**src/rtl/temp_disp_pkg.sv**
```systemverilog
// Shared constants and types for the temperature display path.
// Holds the active-low seven-segment codes (bit0=a .. bit6=g), the converter
// state encoding and the number of BCD digits produced.
package temp_disp_pkg;

  localparam int unsigned BCD_DIGITS = 3;

  localparam logic [6:0] SEG_0     = 7'b1000000;
  localparam logic [6:0] SEG_1     = 7'b1111001;
  localparam logic [6:0] SEG_2     = 7'b0100100;
  localparam logic [6:0] SEG_3     = 7'b0110000;
  localparam logic [6:0] SEG_4     = 7'b0011001;
  localparam logic [6:0] SEG_5     = 7'b0010010;
  localparam logic [6:0] SEG_6     = 7'b0000010;
  localparam logic [6:0] SEG_7     = 7'b1111000;
  localparam logic [6:0] SEG_8     = 7'b0000000;
  localparam logic [6:0] SEG_9     = 7'b0010000;
  localparam logic [6:0] SEG_DASH  = 7'b0111111;
  localparam logic [6:0] SEG_BLANK = 7'b1111111;

  typedef enum logic [1:0] {
    IDLE,
    SHIFT,
    UPDATE
  } state_t;

endpackage

```
**src/rtl/bcd_to_seg7.sv**
```systemverilog
// Combinational BCD digit to active-low seven-segment decoder.
// Ports:
//   i_bcd : 4-bit BCD digit
//   o_seg : segment pattern, bit0=a .. bit6=g; codes 10..15 give all segments off
module bcd_to_seg7
  import temp_disp_pkg::*;
(
  input  logic [3:0] i_bcd,
  output logic [6:0] o_seg
);

  always_comb begin
    o_seg = SEG_BLANK;
    case (i_bcd)
      4'd0:    o_seg = SEG_0;
      4'd1:    o_seg = SEG_1;
      4'd2:    o_seg = SEG_2;
      4'd3:    o_seg = SEG_3;
      4'd4:    o_seg = SEG_4;
      4'd5:    o_seg = SEG_5;
      4'd6:    o_seg = SEG_6;
      4'd7:    o_seg = SEG_7;
      4'd8:    o_seg = SEG_8;
      4'd9:    o_seg = SEG_9;
      default: o_seg = SEG_BLANK;
    endcase
  end

endmodule

```
**src/rtl/temp_bcd_seg_encoder.sv**
```systemverilog
// Binary (0..MAX_VAL) to three-digit seven-segment encoder for the display mux.
// Sequential double-dabble, one input bit per clock; results are registered
// and only change in UPDATE or on reset.
// Optional macro LEADING_BLANK_EN: blank leading zero hundreds/tens digits.
// Ports:
//   clk100mhz : system clock
//   reset     : synchronous active-high reset
//   start     : convert request, ignored while busy
//   valor     : binary value, sampled when start is accepted
//   unidades7 / decenas7 / centenas7 : active-low segment patterns
//   busy      : conversion in progress
//   done      : one-cycle pulse when new patterns are valid
//   ovf       : last converted value exceeded MAX_VAL
module temp_bcd_seg_encoder
  import temp_disp_pkg::*;
#(
  parameter int unsigned IN_W    = 10,
  parameter int unsigned MAX_VAL = 999
) (
  input  logic            clk100mhz,
  input  logic            reset,
  input  logic            start,
  input  logic [IN_W-1:0] valor,
  output logic [6:0]      unidades7,
  output logic [6:0]      decenas7,
  output logic [6:0]      centenas7,
  output logic            busy,
  output logic            done,
  output logic            ovf
);

  localparam int unsigned CNT_W = $clog2(IN_W + 1);
  localparam int unsigned BCD_W = 4 * BCD_DIGITS;

  state_t r_state;
  state_t w_state_next;

  logic [IN_W-1:0]       r_bin;
  logic [BCD_W-1:0]      r_bcd;
  logic [CNT_W-1:0]      r_cnt;
  logic                  r_ovf_next;
  logic [6:0]            r_unid, r_dec, r_cent;
  logic                  r_ovf;
  logic                  r_done;

  logic [BCD_W-1:0]      w_adj;
  logic [BCD_W+IN_W-1:0] w_cat;
  logic                  w_shift_last;
  logic [6:0]            w_dig_seg [BCD_DIGITS];
  logic [6:0]            w_unid, w_dec, w_cent;

  // State register
  always_ff @(posedge clk100mhz) begin
    if (reset) r_state <= IDLE;
    else       r_state <= w_state_next;
  end

  assign w_shift_last = (r_cnt == CNT_W'(IN_W - 1));

  // Next-state logic
  always_comb begin
    w_state_next = r_state;
    case (r_state)
      IDLE:    if (start) w_state_next = SHIFT;
      SHIFT:   if (w_shift_last) w_state_next = UPDATE;
      UPDATE:  w_state_next = IDLE;
      default: w_state_next = IDLE;
    endcase
  end

  // Add-3 correction on every nibble before the shift.
  always_comb begin
    w_adj = r_bcd;
    for (int i = 0; i < int'(BCD_DIGITS); i++) begin
      if (r_bcd[4*i +: 4] >= 4'd5) w_adj[4*i +: 4] = r_bcd[4*i +: 4] + 4'd3;
    end
  end

  // Carry out of the hundreds nibble falls off the top of the shift.
  assign w_cat = {w_adj, r_bin} << 1;

  for (genvar g = 0; g < int'(BCD_DIGITS); g++) begin : g_dec
    bcd_to_seg7 u_dec (
      .i_bcd(r_bcd[4*g +: 4]),
      .o_seg(w_dig_seg[g])
    );
  end

  // Select what UPDATE will latch: dashes on overflow, optional leading blanks.
  always_comb begin
    w_unid = w_dig_seg[0];
    w_dec  = w_dig_seg[1];
    w_cent = w_dig_seg[2];
`ifdef LEADING_BLANK_EN
    if (r_bcd[11:8] == 4'd0) begin
      w_cent = SEG_BLANK;
      if (r_bcd[7:4] == 4'd0) w_dec = SEG_BLANK;
    end
`endif
    if (r_ovf_next) begin
      w_unid = SEG_DASH;
      w_dec  = SEG_DASH;
      w_cent = SEG_DASH;
    end
  end

  // Datapath and registered outputs
  always_ff @(posedge clk100mhz) begin
    if (reset) begin
      r_bin      <= '0;
      r_bcd      <= '0;
      r_cnt      <= '0;
      r_ovf_next <= 1'b0;
      r_unid     <= SEG_0;
      r_dec      <= SEG_0;
      r_cent     <= SEG_0;
      r_ovf      <= 1'b0;
      r_done     <= 1'b0;
    end else begin
      r_done <= 1'b0;
      case (r_state)
        IDLE: begin
          if (start) begin
            r_bin      <= valor;
            r_bcd      <= '0;
            r_cnt      <= '0;
            r_ovf_next <= (32'(valor) > MAX_VAL);
          end
        end
        SHIFT: begin
          r_bcd <= w_cat[IN_W +: BCD_W];
          r_bin <= w_cat[IN_W-1:0];
          r_cnt <= r_cnt + 1'b1;
        end
        UPDATE: begin
          r_unid <= w_unid;
          r_dec  <= w_dec;
          r_cent <= w_cent;
          r_ovf  <= r_ovf_next;
          r_done <= 1'b1;
        end
        default: ;
      endcase
    end
  end

  // Output logic
  always_comb begin
    busy      = (r_state != IDLE);
    done      = r_done;
    ovf       = r_ovf;
    unidades7 = r_unid;
    decenas7  = r_dec;
    centenas7 = r_cent;
  end

endmodule

```
**config.mk**
```make
export PLATFORM = asap7
export DESIGN_NAME = temp_bcd_seg_encoder
export DESIGN_NICKNAME = d
export VERILOG_FILES = /design/src/rtl/temp_disp_pkg.sv /design/src/rtl/bcd_to_seg7.sv /design/src/rtl/temp_bcd_seg_encoder.sv
export SDC_FILE = /design/constraint.sdc
export NUM_CORES = 1
export LEC_CHECK = 0
export ABC_AREA = 1
export ABC_CLOCK_PERIOD_IN_PS = 240
export BUFFER_PORTS_ARGS = -buffer_cell BUFx3_ASAP7_75t_R
export CAP_MARGIN = 40
export CELL_PAD_IN_SITES_DETAIL_PLACEMENT = 0
export CELL_PAD_IN_SITES_GLOBAL_PLACEMENT = 2
export CORE_ASPECT_RATIO = 0.75
export CORE_MARGIN = 0.5
export CORE_UTILIZATION = 40
export CORNER = BC
export CTS_BUF_LIST = BUFx2_ASAP7_75t_R
export CTS_CLUSTER_SIZE = 30
export DETAILED_ROUTE_END_ITERATION = 7
export PLACE_DENSITY_LB_ADDON = 0.2
export SLEW_MARGIN = 40
export SYNTH_ARGS = -nofsm -noshare
export SYNTH_HDL_FRONTEND = slang
export SYNTH_SLANG_ARGS = --single-unit
export TNS_END_PERCENT = 10
```
**constraint.sdc**
```tcl
# times in ps, capacitances in fF
create_clock -name clk100mhz -period 240 [get_ports clk100mhz]
set_clock_uncertainty 5 [all_clocks]
set_input_delay 12 -clock clk100mhz [delete_from_list [all_inputs] [get_ports clk100mhz]]
set_output_delay 12 -clock clk100mhz [all_outputs]
set_load 2 [all_outputs]
```
==> impl_metrics.csv, run 1 <==
group,metric,value,unit
timing,fmax,4390,MHz
timing,fin_crit_sh,95.0,%
cts,numCtsBuffers,9,
cts,htreeDepth,3,
yosys,ys_seq_area_share,41.6,%
cts,cts.sinks,73,
route,drt_iter0_markers,85,
placed_design,dp_hpwl,598,µm
yosys,synth_area_per_cell,0.128,µm²
route,final_antenna_net_count,0,
yosys,ys_seq_elements,73,
timing,hold_violations,0,
floorplan,core-area,126,µm²
timing,rsz0062_at_grt,"no",
cts,clock_path_buffers,2,
yosys,ys_warn_count,1,
floorplan,die_w,14.1,µm
route,vias_per_cell,6.10,
power_and_ir_drop,power.leakage,37.4,nW
worst_setup_path,cp-end-kind,"register",
global_route,grt_first_pass_wirelength,1.38,mm
cts,root_buffer,"BUFx2",
timing,maxSlewHeadroom,73.6,%
timing,fin_crit,228,ps
placed_design,io_buffers,36,
cts,clk_pin_slew,27,ps
route,wl,830,µm
yosys,ys_types,35,
floorplan,fp-row-count,36,
worst_setup_path,worstPathRequired,271,ps
global_route,grt_overflow,0,
final_layout,n_antenna_cell,0,
route,wl_per_cell,1.53,µm
run,cap_violations,0,
placed_design,gp_congestion,0.506,
power_and_ir_drop,total_power,814,µW
cts,insertion_delay,47,ps
route,detailroute.via_count,3321,
hold_path,hp-class,"input port to register",
final_layout,areaGrowthSynthToFinish,15.0,%
global_route,grt_pass1_vias,3040,
final_layout,drive_gt1_share,28.0,%
yosys,synthArstFlopShare,0,%
yosys,synth_ff_type,"DFFHQNx1",
final_layout,finalNonFillerCells,544,
placed_design,place_area,55.5,µm²
cts,cts_tree,"done",
worst_setup_path,criticalPathCategory,"register to register",
floorplan,start_util,40.6,%
final_layout,nets,480,
global_route,grt_max_degree,20,
power_and_ir_drop,cellPowerDensity,13900,nW/µm²
yosys,syn_nets,413,
worst_setup_path,path_max_fanout,7,
floorplan,die_area,152,µm²
power_and_ir_drop,ir_drop,3090,µV
floorplan,pin_count,37,
floorplan,die_y,10.8,µm
status,status,"finished clean",
placed_design,dp.cells,499,
timing,setup-violations-final,0,
route,drt_first_pass_iters,3,
final_layout,fin_area,58.8,µm²
worst_setup_path,start_kind,"register",
global_route,grt_use_total,7.23,%
yosys,netlist_instances,400,
route,drc,0,
worst_setup_path,crit_arrival,259,ps
timing,slew_violations,0,
timing,tightest_slew,84.4,ps
cts,postCtsSetupBuffers,0,
timing,final.setup.tns,0,ps
yosys,netlist_area,51.1,µm²
[per-stage QoR]
| step | worst slack [ps] | utilization [%] | hold slack (ps) |
|---|---|---|---|
| 6_report | 12.0 | 46.7 | 5.94 |
| 5_1_grt | 1.17 | 46.7 | 3.60 |
| 4_1_cts | 8.94 | 46.5 | 0.303 |
| 3_5_place_dp | 13.3 | 44.1 | 23.1 |
| 3_3_place_gp | 17.6 | 44.1 | 23.0 |
| 2_1_floorplan | 29.8 | - | 8.46 |
[cell usage after synthesis (all sizes together), types with 5 or more instances]
library cell	instances	area, µm²
INV	76	3.57
DFFHQN	73	21.3
NAND2	60	5.37
NOR2	32	2.92
OAI21	28	3.27
BUF	21	1.91
AO22	18	2.36
AOI21	18	2.10
AO21	17	1.50
AO32	12	1.40
AND2	9	0.787
OA211	6	0.700
AND3	5	0.437
XOR2	5	0.802
[cell usage in the layout, fill, tap and decap left out, types with 6 or more instances in the layout]
| cell type | synthesis | layout |
|---|---|---|
| INVx1 | 66 | 66 |
| AO22x1 | 18 | 18 |
| DFFHQNx1 | 73 | 72 |
| NOR2x1 | 30 | 30 |
| AO32x1 | 12 | 12 |
| BUFx2 | 13 | 39 |
| INVx2 | 6 | 9 |
| AO21x1 | 16 | 16 |
| OA211x2 | 6 | 6 |
| AND2x2 | 9 | 9 |
| NAND2x1 | 58 | 58 |
| OAI21x1 | 28 | 28 |
| BUFx3 | 3 | 48 |
| AOI21x1 | 18 | 18 |
[cells by family after synthesis]
| group | count (synthesis) | share of synthesized area [%] |
|---|---|---|
| DFF | 73 | 41.6 |
| AOI/OAI and AO/OA | 105 | 23.9 |
| xor gates and xnor gates | 6 | 1.88 |
| adders and majority gates | 1 | 0.257 |
| and+or+nand+nor | 118 | 21.6 |
| buffers and inverters | 97 | 10.7 |
[metal layers]
metal | track usage, % | vias up | routed length, µm
M6 | 0 | 0 | 0
M4 | 2.38 | 27 | 54
M1 | - | 1421 | -
M5 | 1.88 | 0 | 16
M3 | 13.3 | 118 | 378
M7 | 0 | - | 0
M2 | 17.9 | 1755 | 380
[worst paths after layout]
check	start	end	slack [ps]	depth (start not counted)
setup / recovery	r_state[0]$_SDFFE_PP0P_	g_dec[2].u_dec.o_seg[3]$_DFF_P_	12	8
hold / removal	reset	r_bcd[6]$_SDFFE_PP0P_	6	4
setup reg to reg	r_state[0]$_SDFFE_PP0P_	g_dec[2].u_dec.o_seg[3]$_DFF_P_	12	8
hold reg to reg	g_dec[0].u_dec.o_seg[0]$_DFF_P_	unidades7[0]$_SDFFE_PP0P_	33	2
[registers in the layout, indices dropped and copies added (netlist names)]
register           flops
g_dec.u_dec.o_seg     21
ovf                    1
r_bcd                 12
centenas7              7
r_ovf_next             1
r_state                2
unidades7              7
r_cnt                  4
decenas7               7
done                   1
r_bin                 10
[power breakdown]
part	internal (mW)	leakage (nW)	switching, mW	total, mW
Sequential	0.472	11.8	0.0106	0.482
Clock	0.0671	0.712	0.168	0.235
Combinational	0.0464	24.9	0.0507	0.0972
[critical path, stage by stage (launching register included)]
cell and delay (ps):
DFFHQNx2 53, INVx3 11, OAI21x1 23, BUFx3 25, AND3x1 22, AOI21x1 18, INVx4 14, OAI21x1 24
NAND3x1 20
[cell type report]
| type | instances | area, µm² |
|---|---|---|
| Multi-Input combinational cell | 230 | 24.3 |
| Clock buffer | 10 | 0.729 |
| Tap cell | 72 | 2.10 |
| Fill cell | 641 | 67.2 |
| Sequential cell | 73 | 21.3 |
| Clock inverter | 6 | 0.423 |
| Timing Repair Buffer | 77 | 6.31 |
| Inverter | 76 | 3.57 |
[what timing repair did]
item	4_1_cts	5_1_grt
endpoints found under the hold margin	23	1
setup endpoints to repair	0	1
gates resized for setup	0	1
hold buffers	27	2
Note: power is estimated with default switching activity, not from simulation.
==> inputs of run 2 (changes only) <==
- ABC_CLOCK_PERIOD_IN_PS: 240 -> 256
- clock period: 240 -> 256 ps (I/O delays scaled with it)
==> impl_metrics.csv, run 2 (synthesis gave the netlist of run 1 again) <==
group,metric,value,unit
route,vias_per_cell,6.02,
cts,clk_pin_slew,27,ps
cts,htreeDepth,3,
cts,hold_buffers,25,
floorplan,core-area,126,µm²
worst_setup_path,crit-reg2reg-launch,"r_state[0]$_SDFFE_PP0P_",
power_and_ir_drop,cellPowerDensity,13200,nW/µm²
cts,insertion_delay,48,ps
route,drt_iter0_markers,55,
floorplan,start_util,40.6,%
hold_path,hp-class,"input port to register",
floorplan,pin_count,37,
global_route,grt_pass1_vias,3145,
worst_setup_path,worstPathRequired,286,ps
final_layout,nets,471,
placed_design,dp_hpwl,613,µm
floorplan,die_w,14.1,µm
power_and_ir_drop,p_switching,215,µW
final_layout,fill_cells,652,
route,route.m4.wl,45,µm
worst_setup_path,path_max_fanout,7,
route,wl_m3,379,µm
global_route,grt_use_total,7.60,%
floorplan,fp-row-count,36,
route,wl,834,µm
cts,clock_path_buffers,2,
hold_path,hold_start,"valor[0]",
global_route,grt_first_pass_wirelength,1.43,mm
status,status,"finished clean",
final_layout,final_common_cell,"DFFHQNx1",
final_layout,finalNonFillerCells,535,
final_layout,n_antenna_cell,0,
power_and_ir_drop,sw_frac_of_total,28.1,%
route,wl_m2,392,µm
power_and_ir_drop,power.leakage,36.4,nW
cts,ctsResizeCount,0,
timing,maxSlewHeadroom,74.3,%
cts,postCtsSetupBuffers,0,
floorplan,die_area,152,µm²
worst_setup_path,cp-end-kind,"register",
cts,numCtsBuffers,9,
worst_setup_path,worstSetupStartpoint,"r_state[0]$_SDFFE_PP0P_",
timing,final.setup.tns,0,ps
route,drc,0,
cts,cts_tree,"done",
timing,rsz0062_at_grt,"no",
final_layout,largest_reg_flops,21,
run,cap_violations,0,
route,drt_first_pass_iters,4,
route,top_layer,"M5",
route,wl_per_cell,1.56,µm
timing,fin_crit,238,ps
placed_design,place_area,55.1,µm²
global_route,grt_overflow,0,
placed_design,io_buffers,36,
route,final_antenna_net_count,0,
cts,root_buffer,"BUFx2",
timing,hold_violations,0,
power_and_ir_drop,combPwrFrac,11.8,%
placed_design,gp_congestion,0.511,
timing,setup-violations-final,0,
timing,slew_violations,0,
power_and_ir_drop,power.internal,552,µW
timing,tightest_slew,82.2,ps
worst_setup_path,criticalPathCategory,"register to register",
global_route,grt_max_degree,20,
route,detailroute.via_count,3219,
floorplan,die_y,10.8,µm
power_and_ir_drop,ir_drop,2980,µV
final_layout,final_cell_mix,"DFFHQNx1 (73), INVx1 (66), NAND2x1 (58)",
power_and_ir_drop,p_clk_share,29.5,%
final_layout,drive_gt1_share,26.3,%
cts,cts.sinks,73,
timing,fin_crit_sh,93.1,%
placed_design,dp.cells,494,
final_layout,areaGrowthSynthToFinish,13.6,%
worst_setup_path,crit_arrival,269,ps
power_and_ir_drop,seq_power_share,58.8,%
final_layout,fin_area,58.1,µm²
worst_setup_path,start_kind,"register",
timing,fmax,4200,MHz
[run 2: changes by cell type in the layout (fill, tap and decap cells not counted)]
cell,previous run,this run
BUFx3,48,43
INVx2,9,7
DFFHQNx2,1,0
BUFx2,39,36
INVx3,3,5
DFFHQNx1,72,73
INVx5,1,2
INVx4,3,1
[run 2: per-layer routing]
metal  up-vias  GRT usage, %
M1        1403             -
M2        1698          18.1
M3          94          13.9
M4          24          2.85
M5           0          2.48
M6           0             0
M7           -             0
[run 2: cell type report]
type	count	area [µm²]	share of cell area, %
inverters	76	3.57	6.15
repair buffers	68	5.58	9.62
flip-flops and latches	73	21.3	36.7
well taps	72	2.10	3.62
clock buffers	11	0.802	1.38
multi-input cells	230	24.3	41.9
clock inverters	5	0.379	0.653
[run 2: critical path: stages, from the launching register on]
cell	delay (ps)
DFFHQNx1	54
INVx3	16
OAI21x1	26
BUFx3	25
AND3x1	22
AOI21x1	18
INVx4	14
OAI21x1	24
NAND3x1	20
[run 2: path summary, 6_finish.rpt]
kind | end | cells past startpoint | slack [ps]
setup reg to reg | g_dec[2].u_dec.o_seg[3]$_DFF_P_ | 8 | 18
hold reg to reg | unidades7[0]$_SDFFE_PP0P_ | 2 | 34
hold / removal | r_bin[0]$_SDFFE_PP0P_ | 5 | 7
setup / recovery | g_dec[2].u_dec.o_seg[3]$_DFF_P_ | 8 | 18
[run 2: per-stage QoR]
stage	utilization [%]	setup slack (ps)	total power, mW	hold WS (ps)
2_1_floorplan	-	45.8	0.536	9.26
3_3_place_gp	43.7	28.7	0.550	23.9
3_5_place_dp	43.7	23.4	0.550	24.3
4_1_cts	46.1	16.7	0.776	3.62
5_1_grt	46.1	6.62	0.792	1.82
6_report	46.1	17.7	0.767	7.27
[run 2: power by group through the flow]
stage,sequential [mW],clock [mW],combinational (mW)
floorplan,0.467,0,0.0688
global placement,0.468,0,0.0817
detailed placement,0.468,0,0.0820
CTS,0.451,0.234,0.0909
global route,0.452,0.245,0.0952
finish,0.451,0.226,0.0902
==> inputs of run 3 (changes only) <==
- ABC_AREA: 1 -> not set
- CORE_UTILIZATION: 40 -> 41
==> impl_metrics.csv, run 3 <==
group,metric,value,unit
timing,setup-violations-final,0,
floorplan,fp-row-count,35,
worst_setup_path,worstPathRequired,290,ps
yosys,synth_ff_type,"DFFHQNx1",
yosys,ys_seq_area_share,41.5,%
timing,fmax,4290,MHz
yosys,syn_nets,388,
global_route,grt_overflow,0,
cts,ctsResizeCount,0,
route,drt_first_pass_iters,2,
yosys,ys_seq_elements,73,
yosys,ys_warn_count,1,
global_route,grt_use_total,7.83,%
worst_setup_path,worstSetupStartpoint,"r_state[1]$_SDFFE_PP0P_",
route,drt_iter0_markers,78,
power_and_ir_drop,ir_drop,3420,µV
worst_setup_path,worst-r2r-setup-slack,23,ps
power_and_ir_drop,power.internal,538,µW
yosys,ys_top_cells_by_area,"DFFHQNx1 (41%), AOI211x1 (9.5%), AND3x1 (5.1%)",
power_and_ir_drop,seq_power_share,59.1,%
cts,insertion_delay,49,ps
timing,hold_violations,0,
cts,clock_path_buffers,2,
timing,final.setup.tns,0,ps
timing,fin_hold_ws,2.67,ps
placed_design,gp_congestion,0.545,
cts,root_buffer,"BUFx2",
floorplan,start_util,42.2,%
cts,cts.sinks,73,
worst_setup_path,crit-reg2reg-launch,"r_state[1]$_SDFFE_PP0P_",
yosys,synth.top_cell.area_share,41.5,%
timing,fin_ws,22.8,ps
final_layout,largest_reg_flops,21,
worst_setup_path,start_kind,"register",
floorplan,core-area,121,µm²
route,route.m4.wl,53,µm
hold_path,hp-class,"input port to register",
final_layout,register_area,21.3,µm²
cts,clk_pin_slew,29,ps
floorplan,pin_count,37,
run,cap_violations,0,
worst_setup_path,cp-end-kind,"register",
global_route,grt_max_degree,26,
yosys,ys_types,43,
final_layout,areaGrowthSynthToFinish,13.6,%
timing,slew_violations,0,
final_layout,fill_cells,615,
cts,numCtsBuffers,9,
final_layout,multiInputGateArea,25.7,µm²
yosys,synth.top_cells.by_count,"DFFHQNx1 (73), INVx1 (42), AND3x1 (30), AOI211x1 (28), NAND2x1 (26)",
power_and_ir_drop,combPwrFrac,9.3,%
placed_design,dp_hpwl,608,µm
status,status,"finished clean",
timing,maxSlewHeadroom,56.6,%
final_layout,n_antenna_cell,0,
timing,rsz0062_at_grt,"no",
yosys,synthArstFlopShare,0,%
yosys,synth_area_per_cell,0.137,µm²
cts,postCtsSetupBuffers,0,
worst_setup_path,path_max_fanout,16,
route,wl_m2,428,µm
cts,htreeDepth,3,
route,detailroute.via_count,3524,
power_and_ir_drop,p_switching,211,µW
global_route,grt_first_pass_wirelength,1.48,mm
worst_setup_path,crit_arrival,268,ps
power_and_ir_drop,power.leakage,36.6,nW
final_layout,final_util,48.0,%
floorplan,die_y,10.7,µm
route,vias_per_cell,6.96,
route,final_antenna_net_count,0,
final_layout,final_common_cell,"DFFHQNx1",
power_and_ir_drop,cellPowerDensity,12900,nW/µm²
floorplan,die_area,149,µm²
final_layout,final_cell_mix,"DFFHQNx1 (73), BUFx3 (44), INVx1 (42)",
power_and_ir_drop,p_clk_share,31.7,%
timing,fin_crit_sh,91.1,%
route,drc,0,
timing,tightest_slew,139,ps
power_and_ir_drop,sw_frac_of_total,28.2,%
yosys,synth_top_cell_by_area,"DFFHQNx1",
final_layout,drive_gt1_share,37.8,%
worst_setup_path,criticalPathCategory,"register to register",
timing,fin_crit,233,ps
route,wl_m3,406,µm
worst_setup_path,slowest_stage,"DFFHQNx1",
cts,cts_tree,"done",
yosys,synth_most_common_cell,"DFFHQNx1",
hold_path,hold_start,"start",
global_route,grt_pass1_vias,3211,
placed_design,io_buffers,36,
route,wl,912,µm
final_layout,nets,444,
yosys,netlist_area,51.3,µm²
placed_design,place_ws,26.0,ps
worst_setup_path,max_stage_delay,67,ps
worst_setup_path,path_cells,"OA21x2 > OA33x2 > AOI22x1 > AO31x2 > AO21x2",
floorplan,die_w,13.9,µm
yosys,netlist_instances,375,
route,wl_per_cell,1.80,µm
[run 3: changes by cell type after synthesis, moves of 9 or more]
cell	delta
AO22x1	-17
INVx1	-24
AOI21x1	-14
NAND2x1	-32
OR3x1	+14
AO32x1	-11
AOI211x1	+27
OAI21x1	-24
NOR2x1	-21
AND3x1	+25
OA211x2	+14
OA21x2	+9
[run 3: final cells by class]
class / instances / share of cell area (%)
sequential: 73 / 36.5
multi-input combinational: 230 / 44.1
timing repair buffer: 69 / 9.86
clock buffer: 10 / 1.25
inverter: 48 / 3.90
tap: 70 / 3.50
clock inverter: 6 / 0.901
[run 3: path summary, 6_finish.rpt]
| kind | to | depth (start not counted) |
|---|---|---|
| setup / recovery | g_dec[0].u_dec.o_seg[3]$_DFF_P_ | 5 |
| hold / removal | r_bcd[8]$_SDFFE_PP0P_ | 4 |
| setup reg to reg | g_dec[0].u_dec.o_seg[3]$_DFF_P_ | 5 |
| hold reg to reg | r_bin[1]$_SDFFE_PP0P_ | 1 |
[run 3: repair_timing]
item,CTS,global route
hold endpoints to repair,20,2
hold buffers,22,2
setup endpoints to repair,0,0
[run 3: logic make-up after synthesis]
group / synth area share [%]
flops: 41.5
xor+xnor: 1.25
simple gates: 21.9
buf+inv: 8.47
compound gates: 26.9
[run 3: worst max-delay path: cells and delay by family (launching register included)]
family / cells / cell delay, ps
flip-flops: 1 / 67
AO/OA/AOI/OAI: 5 / 149
[run 3: metrics by stage]
stage | power (mW) | cells | area, µm²
6_report | 0.749 | 506 | 58.3
2_1_floorplan | 0.508 | 375 | 51.3
3_3_place_gp | 0.522 | 466 | 55.3
4_1_cts | 0.753 | 504 | 58.1
3_5_place_dp | 0.522 | 466 | 55.3
5_1_grt | 0.772 | 506 | 58.3
[run 3: power by group through the flow]
stage                     Combinational [mW]  Clock [mW]  Sequential (mW)
after floorplan                       0.0496           0            0.458
after global placement                0.0620           0            0.460
after detailed placement              0.0622           0            0.459
after CTS                             0.0691       0.241            0.442
after global routing                  0.0730       0.256            0.443
final                                 0.0695       0.237            0.442
[run 3: routing by layer]
metal / track usage (%) / share of wire, %
M2: 19.5 / 47
M5: 2.20 / 2.6
M6: 0 / 0
M4: 2.32 / 5.8
M7: 0 / 0
M3: 14.3 / 45
